<file path="src/rtl/font_rom_arbiter_if.sv">
// Secondary-client port of the font ROM arbiter: valid/ready request
// channel plus a pulsed read-data return.
interface font_rom_arbiter_if #(
  parameter int ADDR_W = 12,
  parameter int FONT_W = 8
);
  logic              b_valid;
  logic [ADDR_W-1:0] b_addr;
  logic              b_ready;
  logic              b_rvalid;
  logic [FONT_W-1:0] b_rdata;

  // Client side: issues requests, consumes returned glyph rows.
  modport master (
    output b_valid,
    output b_addr,
    input  b_ready,
    input  b_rvalid,
    input  b_rdata
  );

  // Arbiter side.
  modport slave (
    input  b_valid,
    input  b_addr,
    output b_ready,
    output b_rvalid,
    output b_rdata
  );
endinterface

</file>
<file path="src/rtl/font_rom_arbiter.sv">
// Shares one synchronous font ROM between the video fetch stage (absolute
// priority, fixed latency) and a secondary text client with a one-entry holding register.
module font_rom_arbiter #(
  parameter int ADDR_W  = 12,
  parameter int FONT_W  = 8,
  parameter int ROM_LAT = 1,
  parameter int WAIT_W  = 16
) (
  input  logic              clk,
  input  logic              rst_n,
  input  logic              vid_en,
  input  logic [ADDR_W-1:0] vid_addr,
  output logic [FONT_W-1:0] vid_q,
  font_rom_arbiter_if.slave b_bus,
  output logic [ADDR_W-1:0] rom_addr,
  input  logic [FONT_W-1:0] rom_q,
  output logic [WAIT_W-1:0] b_wait_max
);

  logic              pend_v_reg;
  logic              pend_v_next;
  logic [ADDR_W-1:0] pend_addr_reg;
  logic [ADDR_W-1:0] pend_addr_next;
  logic              accept;
  logic              issue;

  logic [ROM_LAT-1:0] tag_reg;
  logic [ROM_LAT-1:0] tag_next;
  logic               capture;

  logic              b_rvalid_reg;
  logic [FONT_W-1:0] b_rdata_reg;
  logic [FONT_W-1:0] b_rdata_next;

  logic [WAIT_W-1:0] cur_wait_reg;
  logic [WAIT_W-1:0] cur_wait_next;
  logic [WAIT_W-1:0] wait_max_reg;
  logic [WAIT_W-1:0] wait_max_next;

  // Video owns the ROM whenever vid_en is high; the pending request only
  // slips into cycles where the renderer is not fetching.
  always_comb begin
    accept   = b_bus.b_valid & ~pend_v_reg;
    issue    = pend_v_reg & ~vid_en;
    rom_addr = issue ? pend_addr_reg : vid_addr;
  end

  assign vid_q          = rom_q;
  assign b_bus.b_ready  = ~pend_v_reg;
  assign b_bus.b_rvalid = b_rvalid_reg;
  assign b_bus.b_rdata  = b_rdata_reg;
  assign b_wait_max     = wait_max_reg;

  // Accept and issue are mutually exclusive: accept needs an empty slot,
  // issue needs a full one.
  always_comb begin
    pend_v_next    = pend_v_reg;
    pend_addr_next = pend_addr_reg;
    if (accept) begin
      pend_v_next    = 1'b1;
      pend_addr_next = b_bus.b_addr;
    end else if (issue) begin
      pend_v_next    = 1'b0;
    end
  end

  always_ff @(posedge clk or negedge rst_n) begin
    if (!rst_n) begin
      pend_v_reg    <= 1'b0;
      pend_addr_reg <= '0;
    end else begin
      pend_v_reg    <= pend_v_next;
      pend_addr_reg <= pend_addr_next;
    end
  end

  // Tag shift register mirrors the ROM pipeline so the capture lines up
  // with rom_q for the issued address.
  generate
    for (genvar gi = 0; gi < ROM_LAT; gi++) begin : g_tag
      if (gi == 0) begin : g_head
        assign tag_next[gi] = issue;
      end else begin : g_body
        assign tag_next[gi] = tag_reg[gi-1];
      end
    end
  endgenerate

  assign capture = tag_reg[ROM_LAT-1];

  always_ff @(posedge clk or negedge rst_n) begin
    if (!rst_n) begin
      tag_reg <= '0;
    end else begin
      tag_reg <= tag_next;
    end
  end

  always_comb begin
    b_rdata_next = b_rdata_reg;
    if (capture) begin
      b_rdata_next = rom_q;
    end
  end

  always_ff @(posedge clk or negedge rst_n) begin
    if (!rst_n) begin
      b_rvalid_reg <= 1'b0;
      b_rdata_reg  <= '0;
    end else begin
      b_rvalid_reg <= capture;
      b_rdata_reg  <= b_rdata_next;
    end
  end

  // Stall counter saturates so a very long blanking-free stretch still
  // reports all-ones instead of wrapping to a small number.
  always_comb begin
    cur_wait_next = cur_wait_reg;
    wait_max_next = wait_max_reg;
    if (issue) begin
      cur_wait_next = '0;
      if (cur_wait_reg > wait_max_reg) begin
        wait_max_next = cur_wait_reg;
      end
    end else if (pend_v_reg && vid_en && !(&cur_wait_reg)) begin
      cur_wait_next = cur_wait_reg + WAIT_W'(1);
    end
  end

  always_ff @(posedge clk or negedge rst_n) begin
    if (!rst_n) begin
      cur_wait_reg <= '0;
      wait_max_reg <= '0;
    end else begin
      cur_wait_reg <= cur_wait_next;
      wait_max_reg <= wait_max_next;
    end
  end

endmodule

</file>
<file path="src/flat_wrapper.sv">
// flat-port wrapper written by rule: the top's interface ports become plain ports
module font_rom_arbiter_flat 
#(
  parameter int ADDR_W  = 12,
  parameter int FONT_W  = 8,
  parameter int ROM_LAT = 1,
  parameter int WAIT_W  = 16
)
  (clk, rst_n, vid_en, vid_addr, vid_q, rom_addr, rom_q, b_wait_max, b_bus_b_valid, b_bus_b_addr, b_bus_b_ready, b_bus_b_rvalid, b_bus_b_rdata);
  font_rom_arbiter_if #(.ADDR_W(ADDR_W), .FONT_W(FONT_W)) b_bus_i ();
  input  logic clk;
  input  logic rst_n;
  input  logic vid_en;
  input  logic [ADDR_W-1:0] vid_addr;
  output logic [FONT_W-1:0] vid_q;
  output logic [ADDR_W-1:0] rom_addr;
  input  logic [FONT_W-1:0] rom_q;
  output logic [WAIT_W-1:0] b_wait_max;
  input wire logic [$bits(b_bus_i.b_valid)-1:0] b_bus_b_valid;
  input wire logic [$bits(b_bus_i.b_addr)-1:0] b_bus_b_addr;
  output wire logic [$bits(b_bus_i.b_ready)-1:0] b_bus_b_ready;
  output wire logic [$bits(b_bus_i.b_rvalid)-1:0] b_bus_b_rvalid;
  output wire logic [$bits(b_bus_i.b_rdata)-1:0] b_bus_b_rdata;
  assign b_bus_i.b_valid = b_bus_b_valid;
  assign b_bus_i.b_addr = b_bus_b_addr;
  assign b_bus_b_ready = b_bus_i.b_ready;
  assign b_bus_b_rvalid = b_bus_i.b_rvalid;
  assign b_bus_b_rdata = b_bus_i.b_rdata;
  font_rom_arbiter #(.ADDR_W(ADDR_W), .FONT_W(FONT_W), .ROM_LAT(ROM_LAT), .WAIT_W(WAIT_W)) u_core (.clk(clk), .rst_n(rst_n), .vid_en(vid_en), .vid_addr(vid_addr), .vid_q(vid_q), .b_bus(b_bus_i), .rom_addr(rom_addr), .rom_q(rom_q), .b_wait_max(b_wait_max));
endmodule
</file>
<file path="config.mk">
export PLATFORM = asap7
export DESIGN_NAME = font_rom_arbiter_flat
export DESIGN_NICKNAME = d
export VERILOG_FILES = /design/src/rtl/font_rom_arbiter_if.sv /design/src/rtl/font_rom_arbiter.sv /design/src/flat_wrapper.sv
export SDC_FILE = /design/constraint.sdc
export NUM_CORES = 1
export LEC_CHECK = 0
export BUFFER_PORTS_ARGS = -buffer_cell BUFx4_ASAP7_75t_R
export CAP_MARGIN = 0
export CORE_AREA = 1 1 8.4 11.5
export CORNER = WC
export CTS_BUF_LIST = BUFx8_ASAP7_75t_R
export CTS_CLUSTER_SIZE = 8
export DETAILED_ROUTE_END_ITERATION = 7
export DIE_AREA = 0 0 9.4 12.5
export PLACE_DENSITY = 0.9
export SLEW_MARGIN = 5
export SYNTH_ARGS = -nofsm -noshare
export SYNTH_HDL_FRONTEND = slang
export SYNTH_SLANG_ARGS = --single-unit
export TNS_END_PERCENT = 10
</file>
<file path="constraint.sdc">
# times in ps, capacitances in fF
create_clock -name clk -period 990 [get_ports clk]
set_input_delay 148.5 -clock clk [delete_from_list [all_inputs] [get_ports clk]]
set_output_delay 148.5 -clock clk [all_outputs]
set_load 0.5 [all_outputs]
</file>
# Word-level counts from Yosys, hierarchy flattened
# Index checks and enable logic that the tools add are counted.
[totals]
ff_bits = 55
input_bits = 36
output_inout_bits = 46
elab_cells = 25
[classes]
add_sub_neg = 1
magnitude_cmp = 1
n_mux = 5
bitwise = 4
n_reduce_logical = 7
[op_table]
columns = ["operator", "n"]
rows = [
  ["16-bit 2-to-1 mux", 2],
  ["16-bit by 1-bit adder with 16-bit output (second input constant)", 1],
  ["16-bit > comparator", 1],
  ["16-bit AND reduction", 1],
  ["12-bit 2-to-1 mux", 1],
  ["2-bit nonzero test", 2],
  ["1-bit bitwise AND", 2],
  ["1-bit logical AND", 2],
  ["1-bit 2-to-1 mux", 2],
  ["1-bit NOT", 2],
  ["2-bit AND reduction", 1],
  ["1-bit logical NOT", 1],
]

# Longest topological paths before layout
# Gate-level depths: netlist of run 1.
[depth]
depth_word = 5
depth_mapped = 9

# Worst setup path after synthesis of run 1
# No wires, ideal clock.
[synth_timing]
path_kind = "register to register"
startpoint = "reg u_core.cur_wait_reg[1]"
endpoint = "reg u_core.cur_wait_reg[11]"
setup_time_ps = 33.9
arrival_ps = 528.8
t_required_ps = 956.1
slack_ps = 427.3
path_stages_with_launch = 8
path_buffers = 0
path_cell_list = "DFFASRHQNx1 -> OR5x2 -> OR5x2 -> OAI21x1 -> OR3x1 -> OR2x2 -> XNOR2x1 -> AND2x2"
[synth_via]
elab_chain_len = 4
[synth_lines]
columns = ["element", "line_no", "source"]
rows = [
  ["start, declared", "font_rom_arbiter.sv:35", "logic [WAIT_W-1:0] cur_wait_reg;"],
  ["start signal, assigned", "font_rom_arbiter.sv:136", "cur_wait_reg <= cur_wait_next;"],
  ["parallel branches: the longest is 4 deep, another holds 16-bit by 1-bit adder with 16-bit output", "n/a", ""],
]
# Several ways; the timed one is not identified. The select of a mux whose other input is x is not followed.
# A chain may end at the register's enable or synchronous reset.

# Worst setup path in the final report of run 1
[layout_timing]
startpoint = "reg u_core.pend_v_reg"
endpoint = "out rom_addr[0]"
[layout_via]
elab_chain_len = 2
[layout_lines]
columns = ["element", "line_no", "source"]
rows = [
  ["start, declared", "font_rom_arbiter.sv:20", "logic pend_v_reg;"],
  ["start signal, assigned", "font_rom_arbiter.sv:72", "pend_v_reg <= pend_v_next;"],
  ["1-bit bitwise AND", "font_rom_arbiter.sv:44", "issue = pend_v_reg & ~vid_en;"],
  ["12-bit 2-to-1 mux", "font_rom_arbiter.sv:45", "rom_addr = issue ? pend_addr_reg : vid_addr;"],
  ["end, declared", "flat_wrapper.sv:16", "output logic [ADDR_W-1:0] rom_addr;"],
]
# No other way between the ends.

==> results of run 1 <==
## stage by stage
stage	setup WS (ps)	hold WS (ps)
2_1_floorplan	427.3	99.57
3_3_place_gp	389.1	109.4
3_5_place_dp	383.9	110.4
4_1_cts	349.2	110.0
5_1_grt	323.1	112.8
6_report	346.6	111.1
## area by class of cell
class | instances | area share [%]
clock buffers | 6 | 1.837
flip-flops and latches | 55 | 36.48
multi-input cells | 198 | 35.43
repair buffers | 81 | 14.46
well taps | 76 | 3.878
tie cells | 55 | 4.209
inverters | 44 | 3.367
clock inverters | 2 | 0.3316
## critical path: stages (launching register included)
cell and delay [ps]:
DFFASRHQNx1 135, OR2x2 151, NOR2x1 47, AO21x1 41, BUFx4 40
## cell usage in the layout (no fill, tap or decap), drive strengths merged
cell type / Yosys / routed
BUF: 21 / 87
DFFASRHQN: 55 / 55
TIEHI: 1 / 55
INV: 44 / 46
AO21: 37 / 37
NOR2: 28 / 28
OR3: 24 / 24
OA21: 18 / 18
AND2: 13 / 13
NAND2: 11 / 11
XOR2: 9 / 9
AND3: 8 / 8
AO22: 7 / 7
OR4: 6 / 6
OR2: 6 / 6
OAI21: 4 / 4
OA211: 4 / 4
XNOR2: 4 / 4
AOI22: 3 / 3
AO221: 3 / 3
AOI21: 3 / 3
OR5: 2 / 2
MAJ: 2 / 2
AND4: 2 / 2
AND5: 1 / 1
OA222: 1 / 1
NOR3: 1 / 1
AO211: 1 / 1
## report_power, final
group          total (mW)  internal [mW]  switching (mW)
Clock              0.0340         0.0171          0.0169
Sequential         0.0729         0.0604          0.0123
Combinational      0.0740         0.0461          0.0275
Total               0.181          0.124          0.0567
## metal layers
metal	part of all wire [%]	global-route usage, %	vias up
M1	-	-	1240
M2	31	18.12	1768
M3	54	21.43	249
M4	11	3.474	38
M5	3.9	3.036	0
M6	0	0	0
M7	0	0	-
## cell usage after synthesis (2+ instances only)
cell type and instances:
XOR2x2 8, AOI22x1 3, MAJx2 2, AO221x1 3, NAND2x1 11, OR2x2 4, AO21x1 37, XNOR2x2 3
OR3x1 24, OA211x2 4, OAI21x1 4, BUFx2 18, AOI21x1 3, OR5x2 2, AO22x1 7, AND2x2 13
DFFASRHQNx1 55, OA21x2 18, OR2x4 2, OR4x1 5, AND3x1 8, NOR2x1 28, INVx1 44
## cell families after synthesis
logic type | synth area share, %
xor+xnor | 4.726
simple gates | 20.83
fa+ha+maj | 0.5867
other cells | 0.09778
buf+inv | 8.018
flops | 46.61
compound gates | 19.13
## worst paths after layout
| kind | end | slack, ps |
|---|---|---|
| worst min register to register | u_core.cur_wait_reg[14] | 111 |
| min in group asynchronous | u_core.b_bus.b_rdata[5] | 111 |
| max in group asynchronous | u_core.b_wait_max[14] | 823 |
| worst max-delay path | rom_addr[0] | 347 |
| worst min-delay path | u_core.cur_wait_reg[14] | 111 |
| worst max register to register | u_core.b_wait_max[0] | 376 |
==> run_results.csv, run 1 <==
group,metric,value,unit
outcome,status,"completed",
placement,gp_congestion,0.5436,
critical_path,reg2reg_from,"u_core.cur_wait_reg[11]",
timing,finalSetupViolCount,0,
routing,via_count,3295,
clock_tree,hold_buffers,0,
routing,drt-total-wl,887,µm
synth,ys_ff_latch,55,
routing,drt-m2-wl,277,µm
layout,multi_input_area,20.25,µm²
timing,finalMaxSlewViolations,0,
timing,max_freq,1.554,GHz
synth,synthArstFlopShare,100.0,%
clock_tree,cts_max_path_buffers,2,
pwr,power_density,3165,mW/mm²
placement,placed_area,55.91,µm²
synth,synth_ff_type,"DFFASRHQNx1",
routing,dr.pass1.iters,3,
clock_tree,cts_setup_buffers,0,
floorplanning,die-area,117.5,µm²
floorplanning,core-area,75.35,µm²
floorplanning,initial_core_util,59.37,%
layout,antenna_cells,0,
critical_path,critPathMaxFanout,39,
grt,grt_pass1_wl,1427,µm
clock_tree,cts_tree,"built",
placement,port_buffers,81,
grt,gr-usage-all-layers,9.483,%
clock_tree,cts-htree-levels,2,
worst_hold_path,hold_depth,1,
pwr,p_leak,567.8,nW
synth,ys_types,36,
timing,skew,4.328,ps
layout,final_nets,476,
clock_tree,cts_resized,0,
timing,period_share,64.99,%
synth,avgSynthCellArea,0.1402,µm²
layout,final_util,75.85,%
timing,relSlewSlack,24.68,%
routing,drtIter0Drc,86,
clock_tree,cts_inserted_buffers,5,
layout,syn2layout_area_growth,27.77,%
synth,synth_top_area_share,46.61,%
routing,wl_per_cell,1.716,µm
synth,syn_area,44.73,µm²
routing,wl_m3,479,µm
synth,synth_warnings,1,
floorplanning,fp-row-count,38,
synth,ys_seq_area_share,46.61,%
routing,drtAntennaViolNets,0,
critical_path,critPathKind,"flip-flop to output port",
clock_tree,cts.reportedPaths.clkPinSlew,29,ps
routing,viasPerCell,6.373,
critical_path,ff2ff_path_depth,7,
critical_path,crit_start,"u_core.pend_v_reg",
worst_hold_path,min_from,"u_core.cur_wait_reg[14]",
grt,grt_pass1_vias,3138,
floorplanning,io_pins,82,
layout,seqCellArea,20.85,µm²
critical_path,crit_required,842,ps
placement,dpl.cell_count,509,
timing,period_minus_slack,643.4,ps
critical_path,critPathLaunchType,"flip-flop",
routing,drcViolationCount,0,
timing,finalHoldViolCount,0,
critical_path,end_kind,"output port",
routing,wl_m4,94,µm
flow_run,drv_cap,0,
layout,finish.instance_area,57.15,µm²
layout,nFillCells,377,
pwr,peakVddDrop,1.116,mV
layout,fin_cells,517,
floorplanning,fp.dieH,12.50,µm
synth,synth_top_area_cell,"DFFASRHQNx1",
layout,layout-drive-gt1-share,33.79,%
pwr,power,0.1809,mW
floorplanning,die_w,9.400,µm
timing,fin_tns_setup,0,ps
timing,rsz0062_at_grt,"false",
placement,dp_hpwl,697.6,µm
critical_path,arrival,495,ps
grt,gr-total-overflow,0,
clock_tree,cts.sinks,55,
clock_tree,cts-root-buf,"BUFx8",
worst_hold_path,hold_path_class,"flip-flop to flip-flop",
clock_tree,clkLatencyLatePin,71,ps
synth,netlist_instances,319,
grt,grt_max_degree,56,
synth,yosys-top-cells-area,"DFFASRHQNx1 47%, AO21x1 7.2%, NOR2x1 5.5%",
timing,worstMarginPinSlew,241.0,ps
No activity file was read; power rests on OpenSTA's default activity.
==> inputs of run 2 (changes only) <==
- CORE_AREA: 1 1 8.4 11.5 -> 1 1 9.1 12.4
- DIE_AREA: 0 0 9.4 12.5 -> 0 0 10.1 13.4
- PLACE_DENSITY: 0.9 -> 0.81
- clock period: 990 -> 550 ps (I/O delays scaled with it)
==> run_results.csv, run 2 (same netlist as run 1, synthesis figures left out) <==
group,metric,value,unit
outcome,status,"completed",
routing,highest_layer,"M5",
floorplanning,die_w,10.10,µm
timing,worstMarginPinSlew,192.9,ps
clock_tree,cts_setup_buffers,0,
grt,grt_max_degree,56,
timing,finalMaxSlewViolations,0,
clock_tree,cts_max_path_buffers,2,
placement,gp_congestion,0.5462,
routing,viasPerCell,6.022,
critical_path,critPathMaxFanout,6,
layout,antenna_cells,0,
clock_tree,cts_inserted_buffers,5,
timing,fin_tns_setup,0,ps
routing,drtIter0Drc,74,
worst_hold_path,hold_path_class,"input pin to asynchronous set/reset pin",
pwr,p_leak,593.1,nW
critical_path,cp_cell_sequence,"OR4x1 -> OR5x2 -> OAI21x1 -> OR3x1 -> OR2x2 -> XOR2x1 -> AND2x2",
placement,place_ws,5.001,ps
pwr,power_density,5475,mW/mm²
layout,seqCellArea,20.85,µm²
grt,gr-usage-all-layers,8.210,%
layout,syn2layout_area_growth,31.10,%
clock_tree,cts.reportedPaths.clkPinSlew,29,ps
layout,final_common_cell,"BUFx4",
layout,multi_input_area,20.31,µm²
layout,finish.instance_area,58.64,µm²
routing,drt-total-wl,878,µm
floorplanning,io_pins,82,
critical_path,cp_slowest_cell,"DFFASRHQNx1",
grt,gr-total-overflow,0,
placement,placed_area,57.52,µm²
critical_path,critPathKind,"flip-flop to flip-flop",
routing,drcViolationCount,0,
layout,final_nets,494,
timing,max_freq,1.892,GHz
critical_path,arrival,571,ps
floorplanning,fp-row-count,41,
layout,final_cell_mix,"81 x BUFx4, 55 x DFFASRHQNx1, 55 x TIEHIx1",
grt,grt_pass1_wl,1443,µm
timing,finalHoldViolCount,0,
critical_path,ff2ff_path_depth,7,
floorplanning,fp.dieH,13.40,µm
pwr,power,0.3210,mW
floorplanning,initial_core_util,50.22,%
placement,dp_hpwl,710.6,µm
routing,wl_m3,453,µm
routing,drtAntennaViolNets,0,
floorplanning,core-area,89.07,µm²
clock_tree,cts-root-buf,"BUFx8",
routing,wl_per_cell,1.623,µm
timing,finalSetupViolCount,0,
placement,port_buffers,81,
timing,relSlewSlack,39.71,%
timing,final.setup.worst_slack,21.41,ps
routing,dr.pass1.iters,4,
critical_path,critPathMaxStageDelay,123,ps
floorplanning,die-area,135.3,µm²
grt,grt_pass1_vias,3143,
timing,skew,4.828,ps
timing,period_share,96.11,%
timing,period_minus_slack,528.6,ps
clock_tree,cts-htree-levels,2,
layout,nFillCells,480,
critical_path,critPathLaunchType,"flip-flop",
routing,via_count,3258,
clock_tree,cts_tree,"built",
critical_path,crit_required,592,ps
timing,rsz0062_at_grt,"false",
clock_tree,clkLatencyLatePin,71,ps
flow_run,drv_cap,0,
critical_path,end_kind,"flip-flop",
routing,drt-m2-wl,303,µm
layout,layout-drive-gt1-share,36.38,%
routing,wl_m4,93,µm
pwr,peakVddDrop,2.115,mV
clock_tree,cts.sinks,55,
-- run 2: cell count changes in the layout (fill, tap and decap cells not counted) --
cell / delta
BUFx8: -1
BUFx5: +1
NOR2x1: -1
NOR2x2: +1
INVx1: +1
BUFx2: +16
BUFx6f: +1
INVx5: -1
INVx2: +1
-- run 2: repair_timing --
action | CTS | global route
endpoints found under the setup margin | 0 | 15
gates resized for setup | 0 | 1
hold buffers | 0 | 0
-- run 2: per-stage QoR --
stage,hold WS (ps),instances,utilization (%)
floorplan,54.25,373,-
global route,48.72,541,65.84
finish,46.49,541,65.84
detailed placement,117.5,533,64.58
global placement,116.2,533,64.58
CTS,50.71,541,65.77
-- run 2: final cells by class --
class / instances / area share [%]
well taps: 82 / 4.078
flip-flops and latches: 55 / 35.55
multi-input cells: 198 / 34.63
repair buffers: 99 / 16.53
tie cells: 55 / 4.102
clock buffers: 5 / 1.492
clock inverters: 3 / 0.3232
inverters: 44 / 3.282
-- run 2: report_power, final --
| group | leakage [nW] | internal [mW] | switching, mW | total, mW |
|---|---|---|---|---|
| clock | 19.0 | 0.0257 | 0.0292 | 0.0549 |
| combinational | 453 | 0.0850 | 0.0518 | 0.137 |
| sequential | 121 | 0.109 | 0.0199 | 0.129 |
-- run 2: path summary, 6_finish.rpt --
| check | from | end | slack (ps) |
|---|---|---|---|
| worst max-delay path | u_core.cur_wait_reg[11] | u_core.cur_wait_reg[7] | 21 |
| min in group clk | b_bus_b_addr[11] | u_core.pend_addr_reg[11] | 51 |
| worst max register to register | u_core.cur_wait_reg[11] | u_core.cur_wait_reg[7] | 21 |
| worst min register to register | u_core.b_wait_max[7] | u_core.b_wait_max[7] | 116 |
| worst min-delay path | rst_n | u_core.b_bus.b_rdata[1] | 46 |
| max in group asynchronous | rst_n | u_core.cur_wait_reg[9] | 451 |
-- run 2: metal layers --
| layer | GRT usage (%) | vias up |
|---|---|---|
| M4 | 3.494 | 28 |
| M1 | - | 1275 |
| M7 | 0 | - |
| M3 | 17.63 | 201 |
| M6 | 0 | 0 |
| M5 | 2.460 | 0 |
| M2 | 16.44 | 1754 |
-- run 2: critical path: cells and delay by family (launching register included) --
family / cells / cell delay [ps]
and+or+nand+nor: 5 / 293
xor gates and xnor gates: 1 / 34
AOI/OAI and AO/OA: 1 / 49
DFF: 1 / 123
==> inputs of run 3 (changes only) <==
- CORE_AREA: 1 1 9.1 12.4 -> 1 1 10.1 13.9
- DIE_AREA: 0 0 10.1 13.4 -> 0 0 11.1 14.9
- PLACE_DENSITY: 0.81 -> 0.68
==> run_results.csv, run 3 (same netlist as run 1, synthesis figures left out) <==
group,metric,value,unit
critical_path,arrival,577,ps
timing,finalSetupViolCount,0,
pwr,p_switching,0.1017,mW
timing,period_share,96.89,%
floorplanning,core-area,115.1,µm²
floorplanning,fp-row-count,47,
pwr,power_frac_seq,39.7,%
layout,final_nets,502,
timing,period_minus_slack,532.9,ps
placement,place_ws,16.27,ps
placement,port_buffers,81,
floorplanning,die-area,165.4,µm²
pwr,sw_frac_of_total,31.52,%
critical_path,crit_required,594,ps
critical_path,cp_cell_sequence,"XOR2x2 -> OR4x1 -> OR4x1 -> NOR3x1 -> AO211x2 -> NOR2x1 -> BUFx2 -> AOI21x1",
routing,dr.pass1.iters,4,
critical_path,end_kind,"flip-flop",
layout,multi_input_area,20.25,µm²
routing,wl_per_cell,1.636,µm
timing,finalHoldViolCount,0,
routing,viasPerCell,5.945,
layout,layout-drive-gt1-share,37.34,%
layout,final_cell_mix,"81 x BUFx4, 55 x DFFASRHQNx1, 55 x TIEHIx1",
floorplanning,die_w,11.10,µm
layout,final_common_cell,"BUFx4",
pwr,clkPwrFrac,17.0,%
worst_hold_path,hold_path_class,"input pin to asynchronous set/reset pin",
placement,dp_hpwl,726.1,µm
clock_tree,cts_resized,0,
critical_path,crit_start,"u_core.cur_wait_reg[12]",
clock_tree,cts_setup_buffers,0,
clock_tree,hold_buffers,0,
flow_run,drv_cap,0,
timing,skew,5.114,ps
timing,finalMaxSlewViolations,0,
timing,worstMarginPinSlew,200.4,ps
clock_tree,cts_tree,"built",
clock_tree,cts_inserted_buffers,5,
routing,drtIter0Drc,96,
critical_path,cp_slowest_cell,"DFFASRHQNx1",
placement,gp_congestion,0.5873,
grt,gr-total-overflow,0,
pwr,p_leak,604.1,nW
critical_path,cp_top_family,"simple AND/OR/NAND/NOR gates",
pwr,pwr-share-comb,43.4,%
clock_tree,clkLatencyLatePin,72,ps
critical_path,critPathMaxFanout,11,
critical_path,critPathKind,"flip-flop to flip-flop",
clock_tree,cts.reportedPaths.clkPinSlew,28,ps
pwr,power_density,5428,mW/mm²
routing,drtAntennaViolNets,0,
outcome,status,"completed",
pwr,peakVddDrop,1.859,mV
clock_tree,cts-htree-levels,2,
timing,rsz0062_at_grt,"false",
routing,drcViolationCount,0,
critical_path,critPathLaunchType,"flip-flop",
layout,syn2layout_area_growth,32.92,%
grt,grt_pass1_vias,3300,
timing,max_freq,1.877,GHz
timing,final.setup.worst_slack,17.09,ps
layout,seqCellArea,20.85,µm²
pwr,p_int,0.2204,mW
layout,nFillCells,605,
critical_path,critPathMaxStageDelay,117,ps
floorplanning,initial_core_util,38.85,%
routing,via_count,3329,
critical_path,reg2reg_from,"u_core.cur_wait_reg[12]",
critical_path,worst-path-buf-inv,1,
layout,antenna_cells,0,
critical_path,worst_path_most_repeated_cell,"OR4x1",
floorplanning,io_pins,82,
clock_tree,cts-root-buf,"BUFx8",
clock_tree,cts_max_path_buffers,2,
grt,gr-usage-all-layers,7.049,%
layout,final_util,51.65,%
grt,grt_max_degree,56,
routing,drt-total-wl,916,µm
floorplanning,fp.dieH,14.90,µm
grt,grt_pass1_wl,1526,µm
timing,relSlewSlack,37.37,%
clock_tree,cts.sinks,55,
[run 3: cell type report]
type                    count  share of cell area (%)
repair buffers            107                   17.24
flip-flops and latches     55                   35.07
multi-input cells         198                   34.06
tie cells                  55                   4.046
inverters                  44                   3.237
clock inverters             2                  0.2697
clock buffers               5                   1.471
well taps                  94                   4.610
[run 3: final timing paths]
check,to,slack (ps),cells after the start
hold reg to reg,u_core.b_wait_max[4],116,2
max in group asynchronous,u_core.cur_wait_reg[8],451,1
hold / removal,u_core.b_bus.b_rdata[4],47,1
setup reg to reg,u_core.b_wait_max[7],17,8
setup / recovery,u_core.b_wait_max[7],17,8
min in group clk,u_core.pend_addr_reg[2],50,2
[run 3: metrics by stage]
step / setup TNS (ps) / std cells / power, mW / cell area (µm²) / hold WS [ps]
floorplan: -12.39 / 373 / 0.2127 / 47.09 / 54.25
global placement: 0 / 552 / 0.2689 / 58.35 / 116.1
detailed placement: 0 / 552 / 0.2699 / 58.35 / 115.2
CTS: 0 / 559 / 0.3250 / 59.38 / 49.63
global route: 0 / 560 / 0.3363 / 59.46 / 47.01
finish: 0 / 560 / 0.3227 / 59.46 / 46.93
[run 3: routing by layer]
layer | part of all wire [%] | wire length [µm] | vias to the layer above | track usage [%]
M1 | - | - | 1290 | -
M2 | 36 | 327 | 1796 | 14.21
M3 | 52 | 474 | 205 | 14.97
M4 | 8.0 | 73 | 38 | 2.326
M5 | 4.5 | 41 | 0 | 2.729
M6 | 0 | 0 | 0 | 0
M7 | 0 | 0 | - | 0
[run 3: power groups by stage]
stage	clock network, mW	registers (mW)	logic (mW)
2_1_floorplan	0	0.128	0.0847
3_3_place_gp	0	0.129	0.140
3_5_place_dp	0	0.129	0.141
4_1_cts	0.0561	0.128	0.141
5_1_grt	0.0592	0.130	0.147
6_report	0.0547	0.128	0.140
